--- config.mk ---
export PLATFORM = asap7
export DESIGN_NAME = fetch_ctrl
export DESIGN_NICKNAME = d
export VERILOG_FILES = /design/src/rtl/fetch_ctrl.sv
export SDC_FILE = /design/constraint.sdc
export NUM_CORES = 1
export LEC_CHECK = 0
export ABC_AREA = 1
export BUFFER_PORTS_ARGS = -buffer_cell BUFx2_ASAP7_75t_R
export CAP_MARGIN = 20
export CORE_MARGIN = 1
export CORE_UTILIZATION = 25
export CORNER = BC
export DETAILED_ROUTE_END_ITERATION = 12
export PLACE_DENSITY = 0.49
export RECOVER_POWER = 25
export SLEW_MARGIN = 30
export SYNTH_ARGS = -nofsm -noshare
export SYNTH_HDL_FRONTEND = slang
export SYNTH_SLANG_ARGS = --single-unit
--- constraint.sdc ---
# times in ps, capacitances in fF
create_clock -name clk -period 560 [get_ports clk]
set_input_delay 28 -clock clk [delete_from_list [all_inputs] [get_ports clk]]
set_output_delay 28 -clock clk [all_outputs]
set_load 1 [all_outputs]
--- src/rtl/fetch_ctrl.sv ---
// fetch_ctrl: instruction-fetch sequencer. It owns the fetch PC, issues one
// request at a time to instruction memory, and buffers one instruction toward
// decode. Redirects and the ebreak halt squash stale in-flight responses.
//
// Ports:
//   clk, rst          clock, synchronous active-high reset
//   imem_req_*        request channel (valid/ready, addr == fetch_pc)
//   imem_rsp_*        response channel, one response per accepted request
//   inst_valid/inst/inst_pc/inst_ready   decode-side handshake
//   redirect_valid/redirect_pc           one-cycle redirect pulse and target
//   halt              ebreak pulse
//   halted            fetch stopped until reset
module fetch_ctrl #(
  parameter int unsigned     XLEN     = 64,
  parameter logic [XLEN-1:0] RESET_PC = 64'h8000_0000
) (
  input  logic            clk,
  input  logic            rst,
  output logic            imem_req_valid,
  input  logic            imem_req_ready,
  output logic [XLEN-1:0] imem_req_addr,
  input  logic            imem_rsp_valid,
  input  logic [31:0]     imem_rsp_data,
  output logic            inst_valid,
  output logic [31:0]     inst,
  output logic [XLEN-1:0] inst_pc,
  input  logic            inst_ready,
  input  logic            redirect_valid,
  input  logic [XLEN-1:0] redirect_pc,
  input  logic            halt,
  output logic            halted
);

  typedef enum logic [2:0] {
    IDLE = 3'd0,
    REQ  = 3'd1,
    WAIT = 3'd2,
    HOLD = 3'd3,
    HALT = 3'd4
  } state_t;

  state_t          state, state_n;
  logic [XLEN-1:0] fetch_pc, fetch_pc_n;
  logic            kill, kill_n;
  logic            halt_pend, halt_pend_n;
  logic [31:0]     inst_n;
  logic [XLEN-1:0] inst_pc_n;
  logic [XLEN-1:0] redir_tgt;

  // Redirect targets are always halfword aligned.
  assign redir_tgt     = {redirect_pc[XLEN-1:1], 1'b0};
  assign imem_req_addr = fetch_pc;

  // State and output registers; the status outputs are decoded from next state.
  always_ff @(posedge clk) begin
    if (rst) begin
      state          <= IDLE;
      fetch_pc       <= RESET_PC;
      kill           <= 1'b0;
      halt_pend      <= 1'b0;
      imem_req_valid <= 1'b0;
      inst_valid     <= 1'b0;
      inst           <= 32'd0;
      inst_pc        <= '0;
      halted         <= 1'b0;
    end else begin
      state          <= state_n;
      fetch_pc       <= fetch_pc_n;
      kill           <= kill_n;
      halt_pend      <= halt_pend_n;
      imem_req_valid <= (state_n == REQ);
      inst_valid     <= (state_n == HOLD);
      inst           <= inst_n;
      inst_pc        <= inst_pc_n;
      halted         <= (state_n == HALT);
    end
  end

  // Next-state logic. Halt outranks redirect everywhere.
  always_comb begin
    state_n     = state;
    fetch_pc_n  = fetch_pc;
    kill_n      = kill;
    halt_pend_n = halt_pend;
    inst_n      = inst;
    inst_pc_n   = inst_pc;

    unique case (state)
      IDLE: begin
        if (halt) begin
          state_n = HALT;
        end else begin
          if (redirect_valid) fetch_pc_n = redir_tgt;
          state_n = REQ;
        end
      end

      REQ: begin
        if (halt) begin
          // An accepted request still owes a response; drain it before halting.
          if (imem_req_ready) begin
            halt_pend_n = 1'b1;
            state_n     = WAIT;
          end else begin
            state_n = HALT;
          end
        end else if (redirect_valid) begin
          fetch_pc_n = redir_tgt;
          if (imem_req_ready) begin
            kill_n  = 1'b1;
            state_n = WAIT;
          end
        end else if (imem_req_ready) begin
          state_n = WAIT;
        end
      end

      WAIT: begin
        if (halt) begin
          halt_pend_n = 1'b1;
        end else if (redirect_valid && !halt_pend) begin
          kill_n     = 1'b1;
          fetch_pc_n = redir_tgt;
        end
        if (imem_rsp_valid) begin
          if (halt || halt_pend) begin
            state_n = HALT;
          end else if (kill || redirect_valid) begin
            // Stale response: drop it and refetch from the (new) fetch_pc.
            kill_n  = 1'b0;
            state_n = REQ;
          end else begin
            inst_n     = imem_rsp_data;
            inst_pc_n  = fetch_pc;
            fetch_pc_n = fetch_pc + XLEN'(4);
            state_n    = HOLD;
          end
        end
      end

      HOLD: begin
        if (halt) begin
          state_n = HALT;
        end else if (redirect_valid) begin
          // A same-cycle inst_ready still completes the handshake on decode's side.
          fetch_pc_n = redir_tgt;
          state_n    = REQ;
        end else if (inst_ready) begin
          state_n = REQ;
        end
      end

      HALT: begin
        state_n = HALT;
      end

      default: begin
        state_n = IDLE;
      end
    endcase
  end

  // Responses are only legal while a request is outstanding.
  always_ff @(posedge clk) begin
    if (!rst) begin
      assert (!(imem_rsp_valid && (state != WAIT)))
        else $error("fetch_ctrl: imem response outside WAIT");
    end
  end

endmodule

* Word-level counts from Yosys, hierarchy flattened
Cells that the tools add are included.
** Operators by class
- Add/subtract/negate cells :: 1
- Eq/ne operators :: 14
- Multiplexer cells :: 31
- Bitwise logic cells :: 2
- Reductions and logical operators :: 12
** Operators with widths (count)
- two-way mux 64 bit :: 7
- one-hot mux 64 bit (2 select lines) :: 1
- adder 64 x 3 -> 64 bit, second input constant :: 1
- two-way mux 3 bit :: 9
- one-hot mux 3 bit (5 select lines) :: 1
- != test 2 bit, second input constant :: 6
- AND reduction 4 bit :: 3
- two-way mux 1 bit :: 10
- == test 3 x 2 -> 1 bit, second input constant :: 3
- == test 3 x 1 -> 1 bit, second input constant :: 2
- == test 3 bit, second input constant :: 2
- one-hot mux 1 bit (2 select lines) :: 2
- nonzero test 2 bit :: 2
- zero test 3 bit :: 1
- AND reduction 3 bit :: 1
- OR reduction 3 bit :: 1
- logical OR 1 bit :: 2
- two-way mux 2 bit :: 1
- != test 2 x 1 -> 1 bit, second input constant :: 1
- NOT 1 bit :: 2
- logical AND 1 bit :: 1
- zero test 1 bit :: 1
** Storage, ports and cells
- Register bits after elaboration :: 168
- Input bits :: 103
- Output and inout port bits :: 163
- Logic and storage cells :: 69

* Logic depth before layout (Yosys ltp)
Gate-level depths: netlist of the first run.
- Depth in word-level cells :: 8
- Mapped depth :: 12

* Worst setup path before layout of the first run
Ideal clock, no wire load.
- Path type :: reg2reg
- Start point :: register fetch_pc[18], in the netlist imem_req_addr[18]
- End point :: register fetch_pc[47], in the netlist imem_req_addr[47]
- Arrival time :: 206.6 ps
- Required time :: 544.6 ps
- Slack :: 338.1 ps
- Cell stages (with the launch flop) :: 11
- Buffers on the path :: 0
- Cell sequence :: DFFHQNx1 NOR2x1 NAND2x1 NOR2x1 AND2x2 INVx1 NOR2x1 NAND2x1 XOR2x2 OAI21x1 AOI21x1
** Between the ends
- Cells in the longest elaborated chain, start to end :: 5
** RTL lines
- start: declaration :: RTL line 43 : logic [XLEN-1:0] fetch_pc, fetch_pc_n;
- start signal: assignment :: RTL line 68 : fetch_pc <= fetch_pc_n;
- adder 64 x 3 -> 64 bit :: RTL line 135 : fetch_pc_n = fetch_pc + XLEN'(4);
- two-way mux 64 bit :: RTL line 128 : end else if (kill || redirect_valid) begin
- two-way mux 64 bit :: RTL line 126 : if (halt || halt_pend) begin
- two-way mux 64 bit :: RTL line 125 : if (imem_rsp_valid) begin
- one-hot mux 64 bit (2 select lines) :: RTL line 88 : unique case (state)
Every way passes these cells.
A chain may end at the register's enable or synchronous reset.

* Worst setup path after layout of the first run
- Start point :: register halt_pend
- End point :: register fetch_pc[34], in the netlist imem_req_addr[34]
** Between the ends
- Cells in the longest elaborated chain, start to end :: 8
- Elaborated cells on any way between the ends :: 9
- Those cells by class :: mux: 6; reduce/logical: 3
** RTL lines
- start: declaration :: RTL line 45 : logic halt_pend, halt_pend_n;
- start signal: assignment :: RTL line 70 : halt_pend <= halt_pend_n;
- zero test 1 bit :: RTL line 121 : end else if (redirect_valid && !halt_pend) begin
- logical AND 1 bit :: RTL line 121
- two-way mux 64 bit :: RTL line 121
- two-way mux 64 bit :: RTL line 119 : if (halt) begin
- two-way mux 64 bit :: RTL line 128
- two-way mux 64 bit :: RTL line 126
- two-way mux 64 bit (*) :: RTL line 125
- one-hot mux 64 bit (2 select lines) (*) :: RTL line 88
Every way passes the cells marked *; elsewhere a longest branch is shown, timed or not.

==> results of run 1 <==
==> flip-flops by register name, summed over array words and instances, names as in the netlist <==
signal,cells
inst,32
imem_req_valid,1
kill,1
halted,1
imem_req_addr,64
state,2
inst_pc,64
halt_pend,1
inst_valid,1
==> placed cells by master (no fill, tap or decap), types with 19 or more instances in the layout <==
cell | Yosys | final
NAND2x1 | 125 | 125
OAI21x1 | 52 | 52
NOR2x1 | 126 | 126
INVx1 | 198 | 197
AND3x1 | 39 | 39
BUFx2 | 67 | 429
OA21x2 | 226 | 226
AO21x1 | 70 | 70
DFFHQNx1 | 167 | 167
AND2x2 | 48 | 48
AOI21x1 | 62 | 62
OR4x1 | 23 | 23
NAND3x1 | 19 | 19
==> report_power, final <==
group	internal, mW	switching (mW)
Sequential	0.471	0.0220
Combinational	0.0850	0.0942
Clock	0.374	0.236
Total	0.930	0.353
==> worst max-delay path, stage by stage (launching register included) <==
cell and delay, ps:
DFFHQNx1 45, NAND2x1 14, BUFx3 43, AND2x2 65, NOR2x2 54, INVx3 42
OA21x2 30, OA211x2 19
==> cell families (layout without fill, tap and decap cells) <==
family | after synthesis | in the layout | synth area share (%)
compound gates | 449 | 449 | 31.7
xor+xnor | 4 | 4 | 0.436
flops | 167 | 167 | 32.4
buf+inv | 279 | 680 | 9.73
simple gates | 409 | 409 | 25.7
==> layout make-up <==
type / count / area, sq um / share of cell area (%)
flip-flops and latches: 167 / 48.7 / 25.5
repair buffers: 442 / 32.7 / 17.1
clock buffers: 22 / 6.93 / 3.62
clock inverters: 10 / 1.36 / 0.709
inverters: 206 / 9.17 / 4.80
multi-input cells: 862 / 87.1 / 45.5
well taps: 180 / 5.25 / 2.75
==> metrics by stage <==
stage | total power [mW] | utilization [%] | worst slack (ps) | cells | cell area, sq um
after detailed placement | 0.664 | 28.8 | 181 | 1693 | 171
after global routing | 1.32 | 32.2 | 182 | 1889 | 191
final | 1.28 | 32.2 | 198 | 1889 | 191
after CTS | 1.29 | 32.1 | 205 | 1882 | 191
after floorplan | 0.613 | - | 338 | 1308 | 150
after global placement | 0.663 | 28.7 | 184 | 1692 | 171
==> routing by layer <==
metal | part of all wire [%] | vias to the layer above | wire, um
M7 | 0 | - | 0
M6 | 0 | 0 | 0
M5 | 3.5 | 0 | 173
M4 | 9.0 | 164 | 447
M3 | 46 | 676 | 2300
M2 | 41 | 7097 | 2060
M1 | - | 5059 | -
==> how the worst min path moves through the flow <==
stage,start,end,slack [ps]
6_report,redirect_pc[9],imem_req_addr[9]$_SDFFE_PP0P_,4
4_1_cts,redirect_pc[35],imem_req_addr[35]$_SDFFE_PP0P_,0.003
2_1_floorplan,redirect_pc[53],imem_req_addr[53]$_SDFFE_PP0P_,32
3_5_place_dp,imem_rsp_data[16],inst[16]$_SDFFE_PP0P_,45
3_3_place_gp,imem_rsp_data[31],inst[31]$_SDFFE_PP0P_,45
5_1_grt,imem_rsp_data[13],inst[13]$_SDFFE_PP0P_,0.2
==> what timing repair did <==
| action | 4_1_cts | 5_1_grt |
|---|---|---|
| setup buffers | 0 | 0 |
| endpoints found under the hold margin | 90 | 7 |
| hold buffers | 157 | 7 |
==> flow_metrics.tcl, run 1 <==
set metrics [dict create \
    clockRootBuffer "BUFx8" \
    dr.pass1.iters 4 \
    worstSetupEndpoint "imem_req_addr[34]$_SDFFE_PP0P_" \
    fin_hold_ws_ps 4.29 \
    slew_headroom_pct 45.2 \
    min_delay_path_depth 4 \
    synth_area_leader_cell "DFFHQNx1" \
    wl_um 4980 \
    ctsResizeCount 0 \
    synth_common_cells "OA21x2, INVx1, DFFHQNx1" \
    numPortBuffers 264 \
    seq_area_frac_synth_pct 32.4 \
    postRouteAntennaNets 0 \
    dp_hpwl_um 3700 \
    io_pins 266 \
    rsz0062_at_grt "no" \
    first_global_vias 12100 \
    hold_class "input pin to flip-flop" \
    clock-sinks 167 \
    synth_top_area_share_pct 32.4 \
    areaGrowthSynthToFinish_pct 27.1 \
    yosys.cell_count.top_type "OA21x2" \
    drtIter0Drc 228 \
    maxCapViolations 0 \
    synth_nets 1411 \
    syn_area_sq_um 150 \
    drive_above_1_share_pct 46.5 \
    netlist_instances 1308 \
    vdd_drop_max_uv 2900 \
    grt_pass1_wl_um 7190 \
    die_area_sq_um 704 \
    grt_busiest_layer "M2" \
    outcome "finished clean" \
    slew_viol_final 0 \
    power_density_nw_per_um2 6710 \
    critPathArrivalTime_ps 415 \
    clock_skew_ps 6.66 \
    rows 90 \
    fin_crit_sh_pct 64.7 \
    r2r-end "imem_req_addr[34]$_SDFFE_PP0P_" \
    grtUsagem4_pct 3.46 \
    ys_seq_elements 167 \
    overflow 0 \
    fillCellCount 2984 \
    synth.distinct_cells 35 \
    synth_top_cells_by_area "DFFHQNx1, OA21x2, NOR2x1" \
    diodes 0 \
    ys.flop_type "DFFHQNx1" \
    required_ps 613 \
    clockBufferDepth 2 \
    die_y_um 26.5 \
    vias 13000 \
    synthArstFlopShare_pct 0 \
    vias_per_cell 6.88 \
    die_w_um 26.5 \
    worst-setup-path-type "flip-flop to flip-flop" \
    initial_core_util_pct 25.3 \
    wl_per_cell_um 2.63 \
    crit_fanout 32 \
    worst_slew_pin_slew_ps 176 \
    ff2ff_path_depth 7 \
    gp_congestion 0.573 \
    path_clk_slew_ps 11 \
    syn_avg_cell_area_sq_um 0.115 \
    critPathLaunchType "flip-flop" \
    cts_buffers 17 \
    drc 0 \
    p_leak_nw 127 \
    startpoint "halt_pend$_SDFFE_PP0P_" \
    max_clock_freq_mhz 2760 \
    m3_usage_pct 16.3 \
    setup_viol 0 \
    min_period_ps 362 \
    r2r_setup_slack_ps 198 \
    track_usage_pct 8.46 \
    end_kind "flip-flop" \
    nets 1799 \
    fin_tns_setup_ps 0 \
    cts_max_level 4 \
    hold_viol 0 \
    rr_startpoint "halt_pend$_SDFFE_PP0P_" \
    gr-usage-m2_pct 19.3 \
    yosys_warnings 1 \
    cts_tree "built" \
    core-area_sq_um 594 \
    grt_max_degree 56 \
    clock_latency_ps 64 \
]
No activity file was read; power rests on OpenSTA's default activity.
==> run 2, diff against run 1 <==
--- a/config.mk
+++ b/config.mk
@@ -12,7 +12,7 @@
 export CORE_UTILIZATION = 25
 export CORNER = BC
 export DETAILED_ROUTE_END_ITERATION = 12
-export PLACE_DENSITY = 0.49
+export PLACE_DENSITY = 0.5
 export RECOVER_POWER = 25
 export SLEW_MARGIN = 30
 export SYNTH_ARGS = -nofsm -noshare
==> constraint.sdc (replaced) <==
# times in ps, capacitances in fF
create_clock -name clk -period 300 [get_ports clk]
set_input_delay 15 -clock clk [delete_from_list [all_inputs] [get_ports clk]]
set_output_delay 15 -clock clk [all_outputs]
set_load 1 [all_outputs]
==> flow_metrics.tcl, run 2 (synthesis results as in run 1) <==
set metrics [dict create \
    grt_busiest_layer "M2" \
    overflow 0 \
    end_kind "flip-flop" \
    cts_max_level 4 \
    dp_hpwl_um 3780 \
    vias 13700 \
    drtIter0Drc 187 \
    wl_per_cell_um 2.51 \
    final_core_util_pct 34.0 \
    p_sw_share_pct 27.3 \
    die_area_sq_um 704 \
    clockBufferDepth 2 \
    track_usage_pct 8.62 \
    cts_buffers 17 \
    fin_area_sq_um 202 \
    initial_core_util_pct 25.3 \
    grt_pass1_wl_um 7410 \
    die_w_um 26.5 \
    critPathLaunchType "flip-flop" \
    first_global_vias 12800 \
    die_y_um 26.5 \
    cts_tree "built" \
    crit_chain "NAND2x2, NOR2x2, AND2x2, BUFx6f, OA21x2, OA21x2, BUFx2" \
    numPortBuffers 264 \
    outcome "finished clean" \
    io_pins 266 \
    critPathArrivalTime_ps 351 \
    grtUsagem4_pct 2.88 \
    path_clk_slew_ps 12 \
    grt_max_degree 66 \
    stdcell_count 2024 \
    clock-sinks 167 \
    dr.pass1.iters 4 \
    drive_above_1_share_pct 50.4 \
    holdCritStartpoint "imem_rsp_data[26]" \
    clkPwrFrac_pct 46.9 \
    vias_per_cell 6.78 \
    critPathSlowestCell "DFFHQNx1" \
    hold_viol 0 \
    fin_crit_sh_pct 99.4 \
    fin_ws_ps 1.68 \
    rr_startpoint "kill$_SDFFE_PP0P_" \
    crit_fanout 65 \
    dp.cells 1705 \
    max_stage_delay_ps 45 \
    pwr-share-seq_pct 37.8 \
    m3_usage_pct 16.9 \
    vdd_drop_max_uv 5060 \
    p_total_mw 2.43 \
    max_clock_freq_mhz 3350 \
    postRouteAntennaNets 0 \
    setup_viol 0 \
    dp_slack_ps 33.3 \
    core-area_sq_um 594 \
    multi_input_area_sq_um 87.1 \
    gp_congestion 0.573 \
    drc 0 \
    hold_class "input pin to flip-flop" \
    fillCellCount 3009 \
    layout_common_cells "BUFx2, OA21x2, INVx1" \
    p_leak_nw 134 \
    rows 90 \
    maxCapViolations 0 \
    clock_skew_ps 12.4 \
    worst_slew_pin_slew_ps 198 \
    required_ps 352 \
    regArea_sq_um 48.7 \
    worst-setup-path-type "flip-flop to flip-flop" \
    power_density_nw_per_um2 12100 \
    slew_viol_final 0 \
    p_sw_uw 665 \
    clock_latency_ps 67 \
    min_period_ps 298 \
    fin_tns_setup_ps 0 \
    rsz0062_at_grt "no" \
    diodes 0 \
    crit_top_cell "OA21x2" \
    final_common_cell "BUFx2" \
    slew_headroom_pct 38.0 \
    postPlaceCellArea_sq_um 172 \
    startpoint "kill$_SDFFE_PP0P_" \
    gr-usage-m2_pct 19.9 \
    p_comb_share_pct 15.3 \
    p_int_mw 1.77 \
    wl_um 5070 \
    clockRootBuffer "BUFx8" \
    nets 1934 \
    fin_hold_ws_ps 3.95 \
    areaGrowthSynthToFinish_pct 34.2 \
]
## run 2: cell types whose count changed in the layout (fill, tap and decap cells not counted)
| cell | delta |
|---|---|
| BUFx16f | +1 |
| BUFx3 | +12 |
| CKINVDCx5p33 | +2 |
| BUFx2 | +121 |
| INVx6 | -1 |
| AND3x1 | -1 |
| AND3x2 | +1 |
| BUFx4f | +1 |
| INVx8 | -1 |
## run 2: layer usage
layer | vias up | routed length (um)
M4 | 166 | 399
M1 | 5329 | -
M5 | 0 | 180
M6 | 0 | 0
M7 | - | 0
M3 | 703 | 2360
M2 | 7521 | 2130
## run 2: power by group through the flow
stage	registers (mW)	logic, mW	clock network (mW)
3_3_place_gp	0.945	0.296	0
5_1_grt	0.921	0.391	1.19
3_5_place_dp	0.946	0.298	0
2_1_floorplan	0.935	0.209	0
6_report	0.920	0.372	1.14
4_1_cts	0.920	0.371	1.16
## run 2: cell type report
type	instances	area share (%)
Multi-Input combinational cell	862	43.1
Sequential cell	167	24.1
Timing Repair Buffer	577	21.3
Inverter	206	4.54
Clock buffer	22	3.45
Tap cell	180	2.60
Clock inverter	10	0.859
## run 2: repair_timing
action,4_1_cts,5_1_grt
endpoints found under the setup margin,0,1
endpoints found under the hold margin,99,14
setup buffers,0,0
hold buffers,277,9
gates resized for setup,0,1
## run 2: worst max-delay path, delay by kind of cell, from the launching register on
family	cells	cell delay, ps
AO/OA/AOI/OAI	2	50
buffers and inverters	2	34
flip-flops	1	45
AND/OR/NAND/NOR	3	91
## run 2: final timing paths
check,endpoint,slack [ps],depth (start not counted)
setup / recovery,inst[31]$_SDFFE_PP0P_,2,7
hold / removal,inst[26]$_SDFFE_PP0P_,4,5
hold reg to reg,imem_req_addr[0]$_SDFFE_PP0P_,45,2
setup reg to reg,inst[31]$_SDFFE_PP0P_,2,7
==> run 3, diff against run 2 <==
--- a/config.mk
+++ b/config.mk
@@ -12,7 +12,7 @@
 export CORE_UTILIZATION = 25
 export CORNER = BC
 export DETAILED_ROUTE_END_ITERATION = 12
-export PLACE_DENSITY = 0.5
+export PLACE_DENSITY = 0.49
 export RECOVER_POWER = 25
 export SLEW_MARGIN = 30
 export SYNTH_ARGS = -nofsm -noshare
==> constraint.sdc (replaced) <==
# times in ps, capacitances in fF
create_clock -name clk -period 332 [get_ports clk]
set_input_delay 16.6 -clock clk [delete_from_list [all_inputs] [get_ports clk]]
set_output_delay 16.6 -clock clk [all_outputs]
set_load 1 [all_outputs]
==> flow_metrics.tcl, run 3 (synthesis results as in run 1) <==
set metrics [dict create \
    r2r-end "inst[31]$_SDFFE_PP0P_" \
    cts_tree "built" \
    clock_skew_ps 12.9 \
    die_y_um 26.5 \
    first_global_vias 12600 \
    worst-setup-path-type "flip-flop to flip-flop" \
    wl_per_cell_um 2.54 \
    clock_latency_ps 70 \
    die_area_sq_um 704 \
    diodes 0 \
    cts_buffers 17 \
    dp_hpwl_um 3790 \
    drtIter0Drc 202 \
    clockBufferDepth 2 \
    startpoint "kill$_SDFFE_PP0P_" \
    rr_startpoint "kill$_SDFFE_PP0P_" \
    worst_slew_pin_slew_ps 218 \
    min_period_ps 308 \
    drc 0 \
    dp.cells 1700 \
    required_ps 386 \
    fin_crit_sh_pct 92.8 \
    ff2ff_path_depth 7 \
    dr.pass1.iters 4 \
    clockRootBuffer "BUFx8" \
    cts_setup_buffers 0 \
    maxCapViolations 0 \
    r2r_setup_slack_ps 24 \
    ctsResizeCount 0 \
    grt_pass1_wl_um 7440 \
    worstSetupEndpoint "inst[31]$_SDFFE_PP0P_" \
    grt_max_degree 87 \
    end_kind "flip-flop" \
    io_pins 266 \
    outcome "finished clean" \
    rsz0062_at_grt "no" \
    slew_headroom_pct 31.9 \
    core-area_sq_um 594 \
    fin_tns_setup_ps 0 \
    hold_viol 0 \
    final_core_util_pct 33.8 \
    crit_fanout 86 \
    postRouteAntennaNets 0 \
    die_w_um 26.5 \
    fin_area_sq_um 201 \
    track_usage_pct 8.70 \
    p_leak_nw 134 \
    vias_per_cell 6.82 \
    nets 1927 \
    critPathArrivalTime_ps 362 \
    rows 90 \
    drive_above_1_share_pct 50.2 \
    clock-sinks 167 \
    areaGrowthSynthToFinish_pct 33.4 \
    postPlaceCellArea_sq_um 172 \
    overflow 0 \
    critPathLaunchType "flip-flop" \
    slew_viol_final 0 \
    layout_common_cells "BUFx2, OA21x2, INVx1" \
    fillCellCount 2979 \
    wl_um 5120 \
    final_common_cell "BUFx2" \
    path_clk_slew_ps 11 \
    gp_congestion 0.567 \
    cts_max_level 4 \
    numPortBuffers 264 \
    power_density_nw_per_um2 11000 \
    vdd_drop_max_uv 4470 \
    fin_hold_ws_ps 2.16 \
    hold_class "input pin to flip-flop" \
    vias 13800 \
    initial_core_util_pct 25.3 \
    stdcell_count 2017 \
    max_clock_freq_mhz 3240 \
    setup_viol 0 \
]
run 3: critical path, cell delays in order (launching register included):
cell and delay [ps]:
DFFHQNx1 46, NAND2x2 27, NOR2x2 31, AND2x2 33, BUFx6f 27, OA21x2 39, OA21x2 13, BUFx2 14
run 3: final cells by class:
type                       instances  area (sq um)  area share, %
clock buffer                      24          7.32           3.65
inverter                         206          9.17           4.57
clock inverter                     8          1.04          0.516
sequential                       167          48.7           24.3
multi-input combinational        862          87.1           43.4
timing repair buffer             570          42.1           21.0
tap                              180          5.25           2.62
run 3: worst min-delay path by stage:
stage | slack, ps | start | endpoint | cells past startpoint
after floorplan | 21 | redirect_pc[53] | imem_req_addr[53]$_SDFFE_PP0P_ | 2
after global placement | 34 | imem_rsp_data[1] | inst[1]$_SDFFE_PP0P_ | 2
after detailed placement | 34 | imem_rsp_data[1] | inst[1]$_SDFFE_PP0P_ | 2
after CTS | 0.02 | imem_rsp_data[27] | inst[27]$_SDFFE_PP0P_ | 5
after global routing | 0.2 | redirect_pc[61] | imem_req_addr[61]$_SDFFE_PP0P_ | 5
final | 2 | redirect_pc[49] | imem_req_addr[49]$_SDFFE_PP0P_ | 5
run 3: where the power goes:
part,internal (mW),switching (mW)
combinational,0.165,0.168
sequential,0.795,0.0376
clock,0.658,0.380
total,1.62,0.585
run 3: per-stage QoR:
stage / power (mW) / setup WS [ps]
global route: 2.26 / 14.3
floorplan: 1.03 / 110
CTS: 2.22 / 54.9
global placement: 1.12 / 56.6
detailed placement: 1.12 / 55.7
finish: 2.20 / 23.8
run 3: what timing repair did:
action / 4_1_cts / 5_1_grt
hold endpoints to repair: 99 / 7
setup endpoints to repair: 0 / 0
hold buffers: 278 / 7
run 3: per-layer routing:
| layer | global-route usage, % | wire [um] | share of wire [%] | vias up |
|---|---|---|---|---|
| M1 | - | - | - | 5315 |
| M2 | 19.9 | 2110 | 41 | 7536 |
| M3 | 17.0 | 2400 | 47 | 722 |
| M4 | 2.84 | 413 | 8.1 | 183 |
| M5 | 2.64 | 192 | 3.7 | 2 |
| M6 | 0 | 4 | 0.078 | 0 |
| M7 | 0 | 0 | 0 | - |
